===== src/rtl/multicycle_main_control.sv =====
// ---------------------------------------------------------------------------
// multicycle_main_control
//   Multi-cycle main control FSM for the RV32I core. Sequences
//   FETCH/DECODE/EXEC/MEM/WB over a shared ALU and one memory port, with a
//   req/ack memory handshake, a bus timeout and a sticky trap state.
//
//   Build option: MAIN_CTRL_ILLEGAL_TRAP_EN
//     defined   : illegal opcode in DECODE traps with cause 01
//     undefined : illegal opcode is a NOP (DECODE -> FETCH)
//
//   Ports:
//     i_clk, i_rst           clock, async active-high reset
//     i_OPCode               opcode field of the instruction register
//     i_MemAck               memory done (may coincide with o_MemReq)
//     i_BranchTaken          branch comparator result
//     o_MemReq/o_MemWrite    memory request / write strobe
//     o_IorD                 address select (0 PC, 1 ALUOut)
//     o_IRWrite/o_MDRWrite   IR (and old PC) load / MDR load
//     o_PCWrite/o_PCSrc      PC update and source
//     o_ALUSrc1/2, o_ALUOp   ALU operand selects and operation class
//     o_MemToReg/o_RegWrite  writeback select / enable
//     o_Trap/o_TrapCause     sticky trap flag and cause
//     o_State                current state (debug)
// ---------------------------------------------------------------------------
module multicycle_main_control #(
  parameter int MEM_TIMEOUT = 16,
  parameter int TO_CNT_W    = 8
) (
  input  logic       i_clk,
  input  logic       i_rst,
  input  logic [6:0] i_OPCode,
  input  logic       i_MemAck,
  input  logic       i_BranchTaken,
  output logic       o_MemReq,
  output logic       o_MemWrite,
  output logic       o_IorD,
  output logic       o_IRWrite,
  output logic       o_MDRWrite,
  output logic       o_PCWrite,
  output logic [1:0] o_PCSrc,
  output logic [1:0] o_ALUSrc1,
  output logic [1:0] o_ALUSrc2,
  output logic [2:0] o_ALUOp,
  output logic [1:0] o_MemToReg,
  output logic       o_RegWrite,
  output logic       o_Trap,
  output logic [1:0] o_TrapCause,
  output logic [2:0] o_State
);

  typedef enum logic [2:0] {
    S_IDLE = 3'd0, S_FETCH = 3'd1, S_DECODE = 3'd2, S_EXEC = 3'd3,
    S_MEM  = 3'd4, S_WB    = 3'd5, S_TRAP   = 3'd6
  } state_t;

  typedef enum logic [3:0] {
    C_NONE, C_R, C_I, C_LOAD, C_STORE, C_BRANCH, C_LUI, C_AUIPC, C_JAL, C_JALR
  } cls_t;

  localparam logic [TO_CNT_W:0] TO_LIMIT = (TO_CNT_W+1)'(MEM_TIMEOUT);
  localparam bit                TO_EN    = (MEM_TIMEOUT != 0);

  state_t              state_q, state_d, st;
  cls_t                cls_q, cls_d, dec_cls;
  logic [TO_CNT_W-1:0] to_cnt_q, to_cnt_d;
  logic [1:0]          cause_q, cause_d;
  logic [TO_CNT_W:0]   cnt_inc;
  logic                req_state, stall, timeout_hit;

  // Reset forces the effective state to IDLE combinationally so every
  // output (notably MemReq/MemWrite) drops the instant reset rises.
  assign st          = i_rst ? S_IDLE : state_q;
  assign req_state   = (st == S_FETCH) || (st == S_MEM);
  assign stall       = req_state && !i_MemAck;
  assign cnt_inc     = {1'b0, to_cnt_q} + 1'b1;
  // This stall cycle is the MEM_TIMEOUT-th without ack; an ack wins.
  assign timeout_hit = TO_EN && stall && (cnt_inc >= TO_LIMIT);

  always_comb begin
    dec_cls = C_NONE;
    case (i_OPCode)
      7'b0110011: dec_cls = C_R;
      7'b0010011: dec_cls = C_I;
      7'b0000011: dec_cls = C_LOAD;
      7'b0100011: dec_cls = C_STORE;
      7'b1100011: dec_cls = C_BRANCH;
      7'b0110111: dec_cls = C_LUI;
      7'b0010111: dec_cls = C_AUIPC;
      7'b1101111: dec_cls = C_JAL;
      7'b1100111: dec_cls = C_JALR;
      default:    dec_cls = C_NONE;
    endcase
  end

  always_comb begin
    state_d     = st;
    cls_d       = cls_q;
    o_MemReq    = 1'b0;
    o_MemWrite  = 1'b0;
    o_IorD      = 1'b0;
    o_IRWrite   = 1'b0;
    o_MDRWrite  = 1'b0;
    o_PCWrite   = 1'b0;
    o_PCSrc     = 2'd0;
    o_ALUSrc1   = 2'd0;
    o_ALUSrc2   = 2'd0;
    o_ALUOp     = 3'b000;
    o_MemToReg  = 2'd0;
    o_RegWrite  = 1'b0;
    case (st)
      S_IDLE: state_d = S_FETCH;
      S_FETCH: begin
        o_MemReq = 1'b1;
        if (i_MemAck) begin
          o_IRWrite = 1'b1;
          o_PCWrite = 1'b1;
          o_ALUSrc1 = 2'd3;
          o_ALUSrc2 = 2'd2;
          state_d   = S_DECODE;
        end else if (timeout_hit) begin
          state_d = S_TRAP;
        end
      end
      S_DECODE: begin
        cls_d = dec_cls;
        if (dec_cls != C_NONE) state_d = S_EXEC;
`ifdef MAIN_CTRL_ILLEGAL_TRAP_EN
        else                   state_d = S_TRAP;
`else
        else                   state_d = S_FETCH;
`endif
      end
      S_EXEC: begin
        state_d = S_WB;
        case (cls_q)
          C_R:      o_ALUOp = 3'b010;
          C_I:      begin o_ALUSrc2 = 2'd1; o_ALUOp = 3'b011; end
          C_LOAD, C_STORE: begin o_ALUSrc2 = 2'd1; state_d = S_MEM; end
          C_BRANCH: begin
            o_ALUOp   = 3'b001;
            o_PCSrc   = 2'd1;
            o_PCWrite = i_BranchTaken;
            state_d   = S_FETCH;
          end
          C_LUI:    begin o_ALUSrc1 = 2'd2; o_ALUSrc2 = 2'd1; o_ALUOp = 3'b100; end
          C_AUIPC:  begin o_ALUSrc1 = 2'd1; o_ALUSrc2 = 2'd1; o_ALUOp = 3'b101; end
          C_JAL:    begin o_PCSrc = 2'd1; o_PCWrite = 1'b1; end
          C_JALR:   begin o_ALUSrc2 = 2'd1; o_PCSrc = 2'd2; o_PCWrite = 1'b1; end
          default:  state_d = S_FETCH;
        endcase
      end
      S_MEM: begin
        o_MemReq   = 1'b1;
        o_IorD     = 1'b1;
        o_MemWrite = (cls_q == C_STORE);
        if (i_MemAck) begin
          o_MDRWrite = (cls_q == C_LOAD);
          state_d    = (cls_q == C_LOAD) ? S_WB : S_FETCH;
        end else if (timeout_hit) begin
          state_d = S_TRAP;
        end
      end
      S_WB: begin
        o_RegWrite = 1'b1;
        if (cls_q == C_LOAD)                          o_MemToReg = 2'd1;
        else if (cls_q == C_JAL || cls_q == C_JALR)   o_MemToReg = 2'd2;
        state_d = S_FETCH;
      end
      S_TRAP:  state_d = S_TRAP;
      default: state_d = S_IDLE;
    endcase
  end

  // Timeout counter: cleared on entry to a request state, saturating.
  always_comb begin
    to_cnt_d = to_cnt_q;
    if ((state_d == S_FETCH || state_d == S_MEM) && state_d != st)
      to_cnt_d = '0;
    else if (stall && to_cnt_q != {TO_CNT_W{1'b1}})
      to_cnt_d = cnt_inc[TO_CNT_W-1:0];
  end

  // Cause is captured on the transition into TRAP; DECODE is the only
  // source of an illegal-opcode trap, everything else is a bus timeout.
  always_comb begin
    cause_d = cause_q;
    if (state_d == S_TRAP && st != S_TRAP)
      cause_d = (st == S_DECODE) ? 2'b01 : 2'b10;
  end

  always_ff @(posedge i_clk or posedge i_rst) begin
    if (i_rst) begin
      state_q  <= S_IDLE;
      cls_q    <= C_NONE;
      to_cnt_q <= '0;
      cause_q  <= 2'b00;
    end else begin
      state_q  <= state_d;
      cls_q    <= cls_d;
      to_cnt_q <= to_cnt_d;
      cause_q  <= cause_d;
    end
  end

  assign o_Trap      = (st == S_TRAP);
  assign o_TrapCause = i_rst ? 2'b00 : cause_q;
  assign o_State     = st;

endmodule


===== config.mk =====
export PLATFORM = asap7
export DESIGN_NAME = multicycle_main_control
export DESIGN_NICKNAME = d
export VERILOG_FILES = /design/src/rtl/multicycle_main_control.sv
export SDC_FILE = /design/constraint.sdc
export NUM_CORES = 1
export LEC_CHECK = 0
export BUFFER_PORTS_ARGS = -buffer_cell BUFx4_ASAP7_75t_R
export CAP_MARGIN = 30
export CORE_MARGIN = 0.75
export CORE_UTILIZATION = 50
export CORNER = BC
export CTS_CLUSTER_DIAMETER = 40
export DETAILED_ROUTE_END_ITERATION = 10
export PLACE_DENSITY_LB_ADDON = 0.2
export SLEW_MARGIN = 5
export SYNTH_ARGS = -nofsm -noshare
export SYNTH_HDL_FRONTEND = slang
export SYNTH_SLANG_ARGS = --single-unit

===== constraint.sdc =====
# times in ps, capacitances in fF
create_clock -name i_clk -period 240 [get_ports i_clk]
set_input_delay 72 -clock i_clk [delete_from_list [all_inputs] [get_ports i_clk]]
set_output_delay 72 -clock i_clk [all_outputs]
set_load 5 [all_outputs]

# Yosys cells after proc, flatten, opt, wreduce, memory -nomap -nowiden
# Cells that the tools add are included.
dict set report totals {
  reg_bits 17
  input_bits 11
  out_inout_bits 24
  elab_cells 91
}
dict set report classes {
  order_cmp 1
  n_eq_ne 30
  reduce_logical 19
  add_sub_neg 1
  n_mux 36
}
# cell count
set op_table {}
lappend op_table {{4-bit one-hot mux with 9 select lines} 1}
lappend op_table {{7-bit by 6-bit == test with 1-bit output, second input constant} 3}
lappend op_table {{7-bit == test, second input constant} 3}
lappend op_table {{2-bit 2-to-1 mux} 9}
lappend op_table {{3-bit 2-to-1 mux} 6}
lappend op_table {{3-bit one-hot mux with 6 select lines} 1}
lappend op_table {{4-bit by 3-bit == test with 1-bit output, second input constant} 4}
lappend op_table {{8-bit 2-to-1 mux} 2}
lappend op_table {{2-bit one-hot mux with 2 select lines} 4}
lappend op_table {{3-bit == test, second input constant} 5}
lappend op_table {{3-bit one-hot mux with 5 select lines} 1}
lappend op_table {{7-bit by 5-bit == test with 1-bit output, second input constant} 2}
lappend op_table {{6-bit OR reduction} 2}
lappend op_table {{2-bit OR reduction} 5}
lappend op_table {{8-bit by 1-bit adder with 9-bit output, second input constant} 1}
lappend op_table {{9-bit by 5-bit >= comparator with 1-bit output, second input constant} 1}
lappend op_table {{1-bit 2-to-1 mux} 9}
lappend op_table {{4-bit by 2-bit == test with 1-bit output, second input constant} 2}
lappend op_table {{4-bit == test, second input constant} 2}
lappend op_table {{8-bit != test, second input constant} 1}
lappend op_table {{7-bit by 2-bit == test with 1-bit output, second input constant} 1}
lappend op_table {{3-bit by 1-bit == test with 1-bit output, second input constant} 2}
lappend op_table {{3-bit by 2-bit == test with 1-bit output, second input constant} 2}
lappend op_table {{3-bit one-hot mux with 2 select lines} 1}
lappend op_table {{10 further kinds} 17}

# Depth between registers and ports, before layout
# Gate-level depths: netlist of run 1.
dict set report depth {
  depth_word 12
  mapped_depth 9
  depth_no_buf 7
}

# Worst setup path after synthesis of run 1
# No wires, ideal clock.
dict set report synth_path {
  path_kind {input-to-output}
  startpoint {input i_rst}
  endpoint {output o_ALUSrc1[0]}
  stages 6
  setup_slack_ps -45.2
  t_arrival_ps 213.2
  n_path_buf 2
  t_required_ps 168.0
  path_cell_list {BUFx6f NOR2x2 AND3x1 BUFx2 AND4x1 AO21x1}
}
dict set report synth_between {
  elab_chain_cells 3
  elab_cells_between_ends 4
  cone_classes {eq/ne: 2; mux: 2}
}
# item line_no
set synth_rtl {}
lappend synth_rtl {{start: declaration} 30} ;# input logic i_rst,
lappend synth_rtl {{3-bit 2-to-1 mux *} 72} ;# assign st = i_rst ? S_IDLE : state_q;
lappend synth_rtl {{net o_State[0]} 48} ;# output logic [2:0] o_State
lappend synth_rtl {{3-bit by 2-bit == test with 1-bit output / 3-bit by 1-bit == test with 1-bit output (equally long branches)} 110} ;# case (st)
lappend synth_rtl {{2-bit one-hot mux with 2 select lines *} 110}
lappend synth_rtl {{end: declaration} 41} ;# output logic [1:0] o_ALUSrc1,
# Mark *: on every way through the listed nets, which the timed path passes. The rest lies on a longest branch.

# Worst setup path in the final report of run 1
dict set report layout_path {
  startpoint {register state_q[0]}
  endpoint {output o_ALUSrc1[0]}
}
dict set report layout_between {
  elab_chain_cells 3
  elab_cells_between_ends 4
  cone_classes {eq/ne: 2; mux: 2}
}
# item line_no
set layout_rtl {}
lappend layout_rtl {{start: declaration} 63} ;# state_t state_q, state_d, st;
lappend layout_rtl {{start signal: assignment} 198} ;# state_q <= state_d;
lappend layout_rtl {{3-bit 2-to-1 mux *} 72}
lappend layout_rtl {{3-bit by 2-bit == test with 1-bit output / 3-bit by 1-bit == test with 1-bit output (equally long branches)} 110}
lappend layout_rtl {{2-bit one-hot mux with 2 select lines *} 110}
# Every way passes the cells marked *; elsewhere a longest branch is shown, timed or not.

==> results list, run 1 <==
- Syn Inst Count: 163
* Max-cap violation count: 0
- Post-layout instance area: around 31 um^2
* Pin count of the biggest net entering global routing: 12
- Counting instances, the worst hold path has a depth of 1.
* Final count of negative-setup-slack endpoints: 25
- TritonCTS created 3 clock buffers.
* Unrepaired setup endpoints after global routing: true
- Net count reported at finish: 260
- Number of sinks handled by clock tree synthesis: 17
* Standard-cell rows: 23
- Vias per cell: 6.673
* Number of vias after detailed routing: 1962
- Total iterations of the first detailed-routing run: 3
- Vias in the first global route: 1751
* Start point of the worst min-delay path: cause_q[0]$_DFFE_PP0P_
- Counting tap cells, the placed design contains a total of 274 instances.
* Outcome: complete, but fails checks
* Reg clk slew, reported paths: 25 ps
- For this run, the number of Yosys warnings is 1.
- Maximum number of buffers from clock root to sink: 2
- Total routed wirelength: 535 um
- Summing all placed instances gives a cell area of ~27 um^2.
* Cell type with the highest aggregate area in the netlist: DFFASRHQNx1_ASAP7_75t_R
- Input/output buffers: 34
* Slowest cell delay on critical path: ~56 ps
* Clock root buffer: BUFx2_ASAP7_75t_R
* Post-route DRC: 0
- On the critical path the largest part of the delay comes from flip-flops.
* Flops & latches, synth: 17
- Routed len/inst: 1.820 um
- The floorplan step defined a die boundary enclosing around 62 um^2.
- Commonest non-fill, non-tap cell in the layout: BUFx3_ASAP7_75t_R
- Final Instance Count excl. Fillers: 294
- Worst setup slack for register-to-register paths: -5 ps
- Iteration-0 DRC count of the detailed router: 14
- X dimension of the die: 7.855 um
* I/O pin total: 35
- The critical path is of the register to primary output type.
- Cell at the slowest stage of the critical path: DFFASRHQNx1_ASAP7_75t_R
- For hold timing, the worst endpoint is cause_q[0]$_DFFE_PP0P_.
* Share of the synthesized area in the top cell type: 0.3191
- The worst register-to-register path has a depth of 9.
* Overflow left after global routing: 0
* Sequential area share after synthesis: 0.3191
* Antenna diode instance count: 0
- The worst hold path belongs to the class register to register.
- The later pin in the worst-skew pair is clocked with a latency of 34 ps.
* Capturing element type of the critical path: primary output
- The synthesized netlist contains 33 unique library cells.
- Post-layout min period: 265.4 ps
* Final Skew: 2.952 ps
- Leakage component of the power: around 22 nW
- Antenna violation net count after detailed routing: 0
- Achievable clock frequency: 3.769 GHz
- Wire length of the first global-routing pass: 754 um
- IR analysis of the VDD net gives a maximum drop of 2.756 mV.
* Data arrival time of the critical path: 193 ps
- Number of stages on the worst setup path: 6
* Clock tree from TritonCTS: built
* Final GP Congestion: 0.4988
- CP Launch Type: register
- The signal on the critical path passes through NOR2x2 -> BUFx3 -> AND3x4 -> AND2x4 -> AO21x2 -> BUFx6f.
- Part of the cycle the worst path needs: 1.106
- Starting density of the core: 0.5147
- The checks that failed: negative setup slack.
- The startpoint identified for the worst register-to-register timing path is state_q[2]$_DFF_PP0_.
- Detailed placer's ending HPWL: 349.7 um
- The final max-slew violation count came to 0.
* Largest fanout on the critical path: 5
* Count of hold-fix buffers inserted at cts: 0
- Most frequent cells in the layout: BUFx3_ASAP7_75t_R, BUFx6f_ASAP7_75t_R, INVx1_ASAP7_75t_R, DFFASRHQNx1_ASAP7_75t_R, TIEHIx1_ASAP7_75t_R
* Global router's overall resource usage: 0.09645
* Count of H-tree levels built during CTS: 1
- Share of post-route cells with drive strength above 1: 0.5565
* Required time reported for the critical path endpoint: 168 ps
- Relative slew slack: 0.8550
- Endpoint of the lowest-slack register-to-register path: to_cnt_q[1]$_DFFE_PP0P_
* Die Span Y: 7.855 um
- Worst-Margin Slew: 46.41 ps
* Power density relative to cell area: 7798 nW/um^2
- Compared with the post-synthesis result, the final layout area differs by 51.99%.
- Core area: 39.23 um^2
* Most area-consuming cells after synthesis: DFFASRHQNx1_ASAP7_75t_R, AND3x1_ASAP7_75t_R, AO21x1_ASAP7_75t_R, INVx1_ASAP7_75t_R, OA21x2_ASAP7_75t_R
- In the post-route analysis, the smallest setup slack over all paths is -25.35 ps.
- The final count of hold timing violations came to 0.
* Netlist area before placement: 20.19 um^2
* Average instance area after synthesis: 0.1239 um^2
* Buf/Inv on CP: 2
==> repair_timing <==
item / in CTS / in global routing
pin swaps: 4 / 17
endpoints found under the setup margin: 19 / 26
cloned: 0 / 0
gates resized for setup: 40 / 15
setup buffers: 6 / 10
==> synthesized netlist by cell type (all sizes together) <==
master     count
AND2           8
AND3          24
AND4           9
AND5           4
AO21          12
AO22           1
AO221          1
AO32           3
AOI21          2
BUF           11
DFFASRHQN     17
INV           21
NAND2          4
NOR2           9
OA21           8
OA211          3
OAI21          3
OR2            2
OR3            5
OR4            7
OR5            1
TIEHI          1
XNOR2          2
XOR2           5
==> kinds of logic after synthesis <==
family          count (synthesis)  share of synthesized area
buf+inv                        32                     0.1032
other cells                     1                   0.002166
simple gates                   73                     0.3487
xor+xnor                        7                    0.05632
compound gates                 33                     0.1704
flops                          17                     0.3191
==> layer usage <==
layer | vias up | share of wire | wire length [um] | track usage
M7 | - | 0 | 0 | 0
M6 | 0 | 0 | 0 | 0
M5 | 0 | 0.041 | 22 | 0.02733
M4 | 30 | 0.11 | 60 | 0.02869
M3 | 156 | 0.52 | 276 | 0.2069
M2 | 1049 | 0.33 | 175 | 0.2047
M1 | 727 | - | - | -
==> power breakdown <==
part	switching, mW	internal (mW)
registers	0.00504	0.0693
logic	0.0508	0.0568
clock network	0.0377	0.0197
total	0.0935	0.146
==> worst register-to-register path, stage delays in order, from the launching register on <==
cell                     delay [ps]
DFFASRHQNx1_ASAP7_75t_R          47
BUFx6f_ASAP7_75t_R               19
BUFx6f_ASAP7_75t_R               15
XOR2x1_ASAP7_75t_R               17
AND4x1_ASAP7_75t_R               17
BUFx6f_ASAP7_75t_R               15
AO21x2_ASAP7_75t_R               21
OR4x2_ASAP7_75t_R                32
OR4x2_ASAP7_75t_R                40
AND3x2_ASAP7_75t_R               19
==> worst max path at each step <==
stage	start	slack [ps]	end
floorplan	i_rst	-30	o_ALUSrc1[0]
finish	state_q[0]$_DFF_PP0_	-25	o_ALUSrc1[0]
CTS	state_q[0]$_DFF_PP0_	-23	o_ALUOp[1]
global route	state_q[0]$_DFF_PP0_	-30	o_ALUSrc1[0]
global placement	i_rst	-23	o_ALUOp[1]
detailed placement	i_rst	-24	o_ALUOp[1]
==> final cells by class <==
type / count / area, um^2
Clock buffer: 3 / 0.2187
Timing Repair Buffer: 76 / 8.296
Clock inverter: 1 / 0.08748
Sequential cell: 17 / 6.444
Tie cell: 17 / 0.7436
Fill cell: 201 / 8.544
Inverter: 21 / 1.021
Tap cell: 46 / 1.341
Multi-Input combinational cell: 113 / 12.54
==> state kept, by name, summed over array words and instances (netlist names) <==
register and count:
to_cnt_q 8, cls_q 4, state_q 3, cause_q 2
==> through the flow <==
step           hold WS [ps]  setup TNS [ps]  worst slack, ps  utilization  power (mW)
5_1_grt               40.34          -380.7           -29.85       0.7822      0.2466
3_3_place_gp          38.53          -340.2           -22.99       0.6905      0.1644
3_5_place_dp          38.85          -356.9           -23.62       0.6905      0.1654
2_1_floorplan         37.30          -187.5           -30.01            -      0.1395
4_1_cts               38.99          -218.8           -23.13       0.7406      0.2293
6_report              38.57          -272.3           -25.35       0.7822      0.2393
No activity file was read; power rests on OpenSTA's default activity.
==> run 2: changes to the inputs <==
- CTS_CLUSTER_DIAMETER: 40 -> 20
- MAX_ROUTING_LAYER: default -> M5
==> run 2 against run 1 <==
Compared with the run above:
- the run still ends with negative setup slack unresolved
- sequential cell count did not move
- routed wire length fell by 15%
- first-iteration DRC count rose by 7.1%
- die area did not move
- clock skew fell by 0.059 ps
- sequential share of layout area rose by 0.71 points
- cell count fell by 2.7%
- register-to-register slack improved by 11 ps
- global-route usage rose by 2.5 points
- non-clock buffer count fell by 8
- setup slack improved by 5.7 ps
- critical endpoint unchanged
- largest cell class unchanged
==> results list, run 2 (same netlist as run 1, synthesis figures left out) <==
- The flow ran to the end, but the final reports show violations.
* Failing checks: negative setup slack
* Antenna diode instance count: 0 (unchanged)
* Final slew viol count: 0 (unchanged)
- The worst-case setup margin in the final layout came to -19.66 ps (+5.688 ps).
* Wire length of the first global-routing pass: 735 um (-2.5%)
- STA classifies the critical path startpoint as an input port.
* Post-synthesis to final-layout area growth: 47.01%
- The max-slew headroom at the worst pin was 0.8670 (+0.01204).
* Part of the cycle the worst path needs: 1.082 (-0.02370)
* Leakage component of the power: 21.01 nW (-4.1%)
* Detailed placer's ending HPWL: 352 um (+0.66%)
- Overflow left after global routing: 0 (unchanged)
- Commonest non-fill, non-tap cell in the layout: BUFx3_ASAP7_75t_R
- Clock tree from TritonCTS: built
- The peak clock frequency supported by timing came to 3.851 GHz (+2.2%).
- The starting density of the core is 0.5147 (unchanged).
- Final Core Density: 0.7566 (-0.02564)
* Critical-path cell list: BUFx4 -> NOR2x2 -> AND3x4 -> AND4x2 -> AO21x2 -> BUFx6f
- X dimension of the die: 7.855 um (unchanged)
* Register with the highest flop count: to_cnt_q
* Most frequent cells in the layout: BUFx3_ASAP7_75t_R, BUFx6f_ASAP7_75t_R, BUFx4_ASAP7_75t_R
* Final count of negative-setup-slack endpoints: 17 (-32%)
* Net count reported at finish: 252 (-3.1%)
- The total iterations of the first detailed-routing run was 2 (-1).
- Clock root buffer: BUFx2_ASAP7_75t_R
- Unrepaired setup endpoints after global routing: true
- Standard-cell rows: 23 (unchanged)
- The combined global-route utilization of all metal layers came to 0.1216 (+0.02513).
- The routed length on M3 came to 236 um (-14%).
- Worst IR Drop VDD: 2.734 mV (-0.82%)
- The slew at the pin closest to its max-slew limit was 42.56 ps (-3.854 ps).
- For this design, the slowest cell found on the critical path is AND4x2_ASAP7_75t_R.
* Routed length on M2: 159 um (-9.1%)
* Core area: 39.23 um^2 (unchanged)
- The M4 wire length came to 43 um (-28%).
* Routed len/inst: 1.587 um (-13%)
- The critical path is of the input port to primary output type.
- The sum of routed wire length over all layers was 454 um (-15%).
- The clock insertion delay at the later pin of the skew report came to 34 ps (about the same).
- The highest cell delay on the worst timing path was 27 ps (-29 ps).
- The total I/O pin count was 35 (unchanged).
- Top flop regs: to_cnt_q: 8 flops, cls_q: 4 flops, state_q: 3 flops
- Antenna violation net count after detailed routing: 0 (unchanged)
- Buf/Inv on CP: 2 (unchanged)
* Iteration-0 DRC count of the detailed router: 15 (+1)
- The count of filler cells inserted in the layout came to 182 (-9.5%).
* Maximum number of buffers from clock root to sink: 2 (unchanged)
* Post-route DRC: 0 (unchanged)
- The number of global-route vias before repair is 1748 (-0.17%).
* Total clock buffers created by CTS: 3 (unchanged)
- The total power divided by cell area came to 7716 nW/um^2 (-1.0%).
- Count of H-tree levels built during CTS: 1 (unchanged)
- Data arrival time of the critical path: 188 ps (-6 ps)
- The number of flip-flops under the largest register name is 8 (unchanged).
* Number of sinks handled by clock tree synthesis: 17 (unchanged)
* Pin count of the biggest net entering global routing: 12 (unchanged)
- Number of vias after detailed routing: 1820 (-7.2%)
- Vias per cell: 6.364 (-4.6%)
- Required time reported for the critical path endpoint: 168 ps (about the same)
- Capturing element type of the critical path: primary output
- The final count of hold timing violations was 0 (unchanged).
- The quantity of I/O buffers inserted on ports was 34 (unchanged).
- The biggest fanout along the worst timing path was 4 (-1).
* Final Skew: 2.893 ps (-0.05931 ps)
- Pre-CTS setup slack: -27.92 ps (-4.296 ps)
* Post-layout min period: 259.7 ps (-5.688 ps)
* Die Span Y: 7.855 um (unchanged)
- The clock input transition at the sequential cells of the worst setup and hold paths came to 25 ps (about the same).
- Kind of path behind the tightest hold check: register to register
- The placer congestion estimate was 0.5593 (+12%).
- The overall die area came to 61.70 um^2 (unchanged).
- Share of post-route cells with drive strength above 1: 0.5417 (-0.01478)
- Cell class contributing the biggest share of worst-path delay: simple AND/OR/NAND/NOR gates
- Max-cap violation count: 0 (unchanged)
==> run 2: cell types whose count changed in the layout (fill, tap and decap cells not counted) <==
cell                previous run  this run
BUFx3_ASAP7_75t_R             35        28
BUFx4_ASAP7_75t_R             15        18
BUFx4f_ASAP7_75t_R             3         1
BUFx6f_ASAP7_75t_R            23        21
AND3x1_ASAP7_75t_R            12        11
AND3x2_ASAP7_75t_R             8         9
AND5x1_ASAP7_75t_R             3         4
AND5x2_ASAP7_75t_R             1         0
INVx2_ASAP7_75t_R              1         2
INVx3_ASAP7_75t_R              3         2
==> run 2: final cells by class <==
| class | instances | area [um^2] | area share |
|---|---|---|---|
| Tap cell | 46 | 1.341 | 0.04519 |
| Inverter | 21 | 1.006 | 0.03389 |
| Multi-Input combinational cell | 113 | 12.38 | 0.4170 |
| Clock inverter | 1 | 0.08748 | 0.002947 |
| Tie cell | 17 | 0.7436 | 0.02505 |
| Clock buffer | 3 | 0.2187 | 0.007367 |
| Timing Repair Buffer | 68 | 7.465 | 0.2515 |
| Sequential cell | 17 | 6.444 | 0.2171 |
==> run 2: timing repair <==
action                     4_1_cts  5_1_grt
hold buffers                     0        0
setup buffers                    6        5
gates resized for setup         36       10
setup endpoints to repair       19       25
pin swaps                        4       11
==> run 2: per-layer routing <==
| layer | track usage | vias up | part of all wire |
|---|---|---|---|
| M3 | 0.2004 | 126 | 0.52 |
| M7 | - | - | 0 |
| M1 | - | 712 | - |
| M5 | 0.02733 | 0 | 0.033 |
| M4 | 0.02589 | 26 | 0.095 |
| M6 | - | 0 | 0 |
| M2 | 0.1979 | 956 | 0.35 |
==> run 2: stage by stage <==
stage / instance area [um^2] / hold slack, ps / power, mW / instances / setup TNS [ps]
6_report: 29.68 / 38.55 / 0.2291 / 286 / -213.1
4_1_cts: 29.00 / 39.22 / 0.2279 / 282 / -237.4
5_1_grt: 29.68 / 41.45 / 0.2373 / 286 / -305.8
2_1_floorplan: 21.18 / 37.30 / 0.1395 / 179 / -187.5
3_3_place_gp: 26.97 / 38.52 / 0.1637 / 272 / -391.6
3_5_place_dp: 26.97 / 39.06 / 0.1648 / 272 / -411.5
==> run 2: worst paths after layout <==
check | slack [ps] | start | cells past startpoint | end
worst max-delay path | -20 | i_rst | 6 | o_ALUSrc1[0]
worst min-delay path | 39 | cause_q[0]$_DFFE_PP0P_ | 1 | cause_q[0]$_DFFE_PP0P_
worst max register to register | 6 | state_q[2]$_DFF_PP0_ | 9 | to_cnt_q[1]$_DFFE_PP0P_
worst min register to register | 39 | cause_q[0]$_DFFE_PP0P_ | 1 | cause_q[0]$_DFFE_PP0P_
max in group asynchronous | 146 | i_rst | 4 | to_cnt_q[3]$_DFFE_PP0P_
min in group asynchronous | 73 | i_rst | 4 | state_q[0]$_DFF_PP0_
==> run 2: where the power goes <==
| group | internal (mW) | leakage (nW) | total, mW | switching (mW) |
|---|---|---|---|---|
| clock | 0.0197 | 0.196 | 0.0576 | 0.0379 |
| sequential | 0.0693 | 1.76 | 0.0741 | 0.00484 |
| combinational | 0.0500 | 19.1 | 0.0973 | 0.0473 |
| total | 0.139 | 21.0 | 0.229 | 0.0900 |
==> run 3: changes to the inputs <==
- REMOVE_ABC_BUFFERS: default -> 1
==> run 3 against run 2 <==
Compared with the run above:
- the flow still finishes with violations (negative setup slack)
- power up 11%
- global-route usage up 0.99 points
- clock-buffer cell count up 1
- hold slack better by 0.66 ps
- routed wire length up 5.1%
- critical path type is now register to primary output
- cell count up 1.7%
- sequential power about the same
- combinational power up 4%
- utilization up 1.2 points
- die area unchanged
==> results list, run 3 (same netlist as run 1, synthesis figures left out) <==
- More flip-flops sit in one register than any other, and that register is to_cnt_q.
- Walking the worst path, the cells encountered are NOR2x2 -> AND3x1 -> BUFx3 -> AND4x1 -> BUFx6f.
* Standard-cell rows: 23 (unchanged)
- The final max-slew violation count came to 0 (unchanged).
- The total power divided by cell area is 8452 nW/um^2 (+9.5%).
* Cell class contributing the biggest share of worst-path delay: simple AND/OR/NAND/NOR gates
- Top flop regs: to_cnt_q: 8 flops, cls_q: 4 flops, state_q: 3 flops
* Slowest cell delay on critical path: 55 ps (+28 ps)
- Data arrival time of the critical path: 182 ps (-5 ps)
* Worst-Margin Slew: 41.90 ps (-0.6550 ps)
- The pre-CTS setup slack was -21.87 ps (+6.045 ps).
* Total iterations of the first detailed-routing run: 4 (+2)
- Setup_tns: -122.8 ps (+90.33 ps)
- The number of global-route vias before repair is 1734 (-0.80%).
- Maximum number of buffers from clock root to sink: 2 (unchanged)
* Final count of negative-setup-slack endpoints: 22 (+5)
- Core area: 39.23 um^2 (unchanged)
* WL M3: 249 um (+5.5%)
- The routed length on M2 was 159 um (unchanged).
* Outcome: complete, but fails checks
- Global router's overall resource usage: 0.1314 (+0.009854)
* Part of the cycle the worst path needs: 1.059 (-0.02286)
- Total power consumption of the routed design: 0.2550 mW (+11%)
* Total clock buffers created by CTS: 3 (unchanged)
- The die boundary width came to 7.855 um (unchanged).
- I/O pin total: 35 (unchanged)
- Reg clk slew, reported paths: 23 ps (-2 ps)
- Number of hold violations in the final report: 0 (unchanged)
* Post-route DRC: 0 (unchanged)
* Detailed placer's ending HPWL: 346.8 um (-1.5%)
- The count of antenna diodes in the layout was 0 (unchanged).
- The largest net degree at the start of global routing came to 11 (-1).
- The global-route wire length before repair was 768 um (+4.5%).
- Input/output buffers: 34 (unchanged)
* Antenna violation net count after detailed routing: 0 (unchanged)
- Share of post-route cells with drive strength above 1: 0.5224 (-0.01922)
- Commonest non-fill, non-tap cell in the layout: BUFx3_ASAP7_75t_R
- Clock tree from TritonCTS: built
- The count of nets after finishing came to 257 (+2.0%).
* Die Span Y: 7.855 um (unchanged)
- Buf/Inv on CP: 2 (unchanged)
- Max reg flops: 8 (unchanged)
- Achievable clock frequency: 3.934 GHz (+2.2%)
* Number of vias after detailed routing: 1849 (+1.6%)
* Cell at the slowest stage of the critical path: DFFASRHQNx1_ASAP7_75t_R
- Post-layout min period: 254.2 ps (-5.486 ps)
- The checks that failed: negative setup slack.
- Clock root buffer: BUFx2_ASAP7_75t_R
* Post-synthesis to final-layout area growth: 49.39%
* Type of the worst setup path: register to primary output
* Worst IR Drop VDD: 3.522 mV (+29%)
- The number of levels in the clock H-tree is 1 (unchanged).
* Overflow left after global routing: 0 (unchanged)
- The static power due to leakage is 21.43 nW (+2.0%).
* Max-cap violation count: 0 (unchanged)
- The violation count after the first detailed-route iteration is 19 (+4).
- The overall die area is 61.70 um^2 (unchanged).
* Worst-skew pair later-pin latency: 33 ps (about the same)
- The hold buffer count at cts came to 0 (unchanged).
* Worst-case setup margin in the final layout: -14.18 ps (+5.486 ps)
- Most frequent cells in the layout: BUFx3_ASAP7_75t_R, BUFx6f_ASAP7_75t_R, DFFASRHQNx1_ASAP7_75t_R, TIEHIx1_ASAP7_75t_R
- The M4 wire length came to 52 um (+21%).
* Starting density of the core: 0.5147 (unchanged)
- The endpoint required time on the critical path came to 168 ps (about the same).
- Kind of path behind the tightest hold check: register to register
- Routed len/inst: 1.639 um (+3.3%)
- Final Skew: 2.612 ps (-0.2808 ps)
- Relative slew slack: 0.8691 (+0.002047)
- Largest fanout on the critical path: 7 (+3)
- Total routed wirelength: 477 um (+5.1%)
- The placer congestion estimate was 0.5549 (-0.79%).
- STA classifies the critical path startpoint as a register.
- Number of sinks handled by clock tree synthesis: 17 (unchanged)
* Unrepaired setup endpoints after global routing: true
* Capturing element type of the critical path: primary output
- The number of vias per cell came to 6.354 (-0.15%).
[run 3: changes by cell type in the layout (fill, tap and decap cells not counted), sizes merged]
cell	before	now
BUF	71	77
INV	22	21
[run 3: layout make-up]
type | count | area [um^2]
Timing Repair Buffer | 73 | 7.844
Tie cell | 17 | 0.7436
Tap cell | 46 | 1.341
Fill cell | 176 | 9.069
Inverter | 21 | 1.021
Sequential cell | 17 | 6.444
Multi-Input combinational cell | 113 | 12.32
Clock buffer | 4 | 0.4520
[run 3: timing repair]
action,in CTS,in global routing
pin swaps,14,7
setup buffers,11,2
resized for setup,35,10
endpoints found under the setup margin,19,18
[run 3: per-layer routing]
layer | vias up | part of all wire | global-route usage
M7 | - | 0 | -
M6 | 0 | 0 | -
M5 | 0 | 0.031 | 0.02806
M4 | 20 | 0.11 | 0.02659
M3 | 118 | 0.52 | 0.2183
M2 | 990 | 0.33 | 0.2142
M1 | 721 | - | -
[run 3: final timing paths]
path	start	endpoint	slack (ps)	cells after the start
worst max-delay path	state_q[0]$_DFF_PP0_	o_ALUOp[1]	-14	5
worst max register to register	state_q[2]$_DFF_PP0_	to_cnt_q[5]$_DFFE_PP0P_	-1	9
worst min register to register	cause_q[0]$_DFFE_PP0P_	cause_q[0]$_DFFE_PP0P_	39	1
max in group asynchronous	i_rst	cls_q[1]$_DFFE_PP0P_	168	3
min in group asynchronous	i_rst	cause_q[0]$_DFFE_PP0P_	53	3
worst min-delay path	cause_q[0]$_DFFE_PP0P_	cause_q[0]$_DFFE_PP0P_	39	1
[run 3: report_power, final]
| group | total, mW | internal [mW] | switching, mW |
|---|---|---|---|
| logic | 0.101 | 0.0524 | 0.0485 |
| clock network | 0.0799 | 0.0450 | 0.0349 |
| registers | 0.0741 | 0.0693 | 0.00477 |
| total | 0.255 | 0.167 | 0.0882 |
[run 3: stage by stage]
step / instances / utilization / hold WS, ps / cell area, um^2
3_3_place_gp: 274 / 0.6864 / 38.68 / 26.93
6_report: 291 / 0.7689 / 39.21 / 30.17
4_1_cts: 289 / 0.7492 / 39.41 / 29.39
5_1_grt: 291 / 0.7689 / 41.12 / 30.17
3_5_place_dp: 274 / 0.6864 / 39.25 / 26.93
2_1_floorplan: 168 / - / 37.30 / 19.79
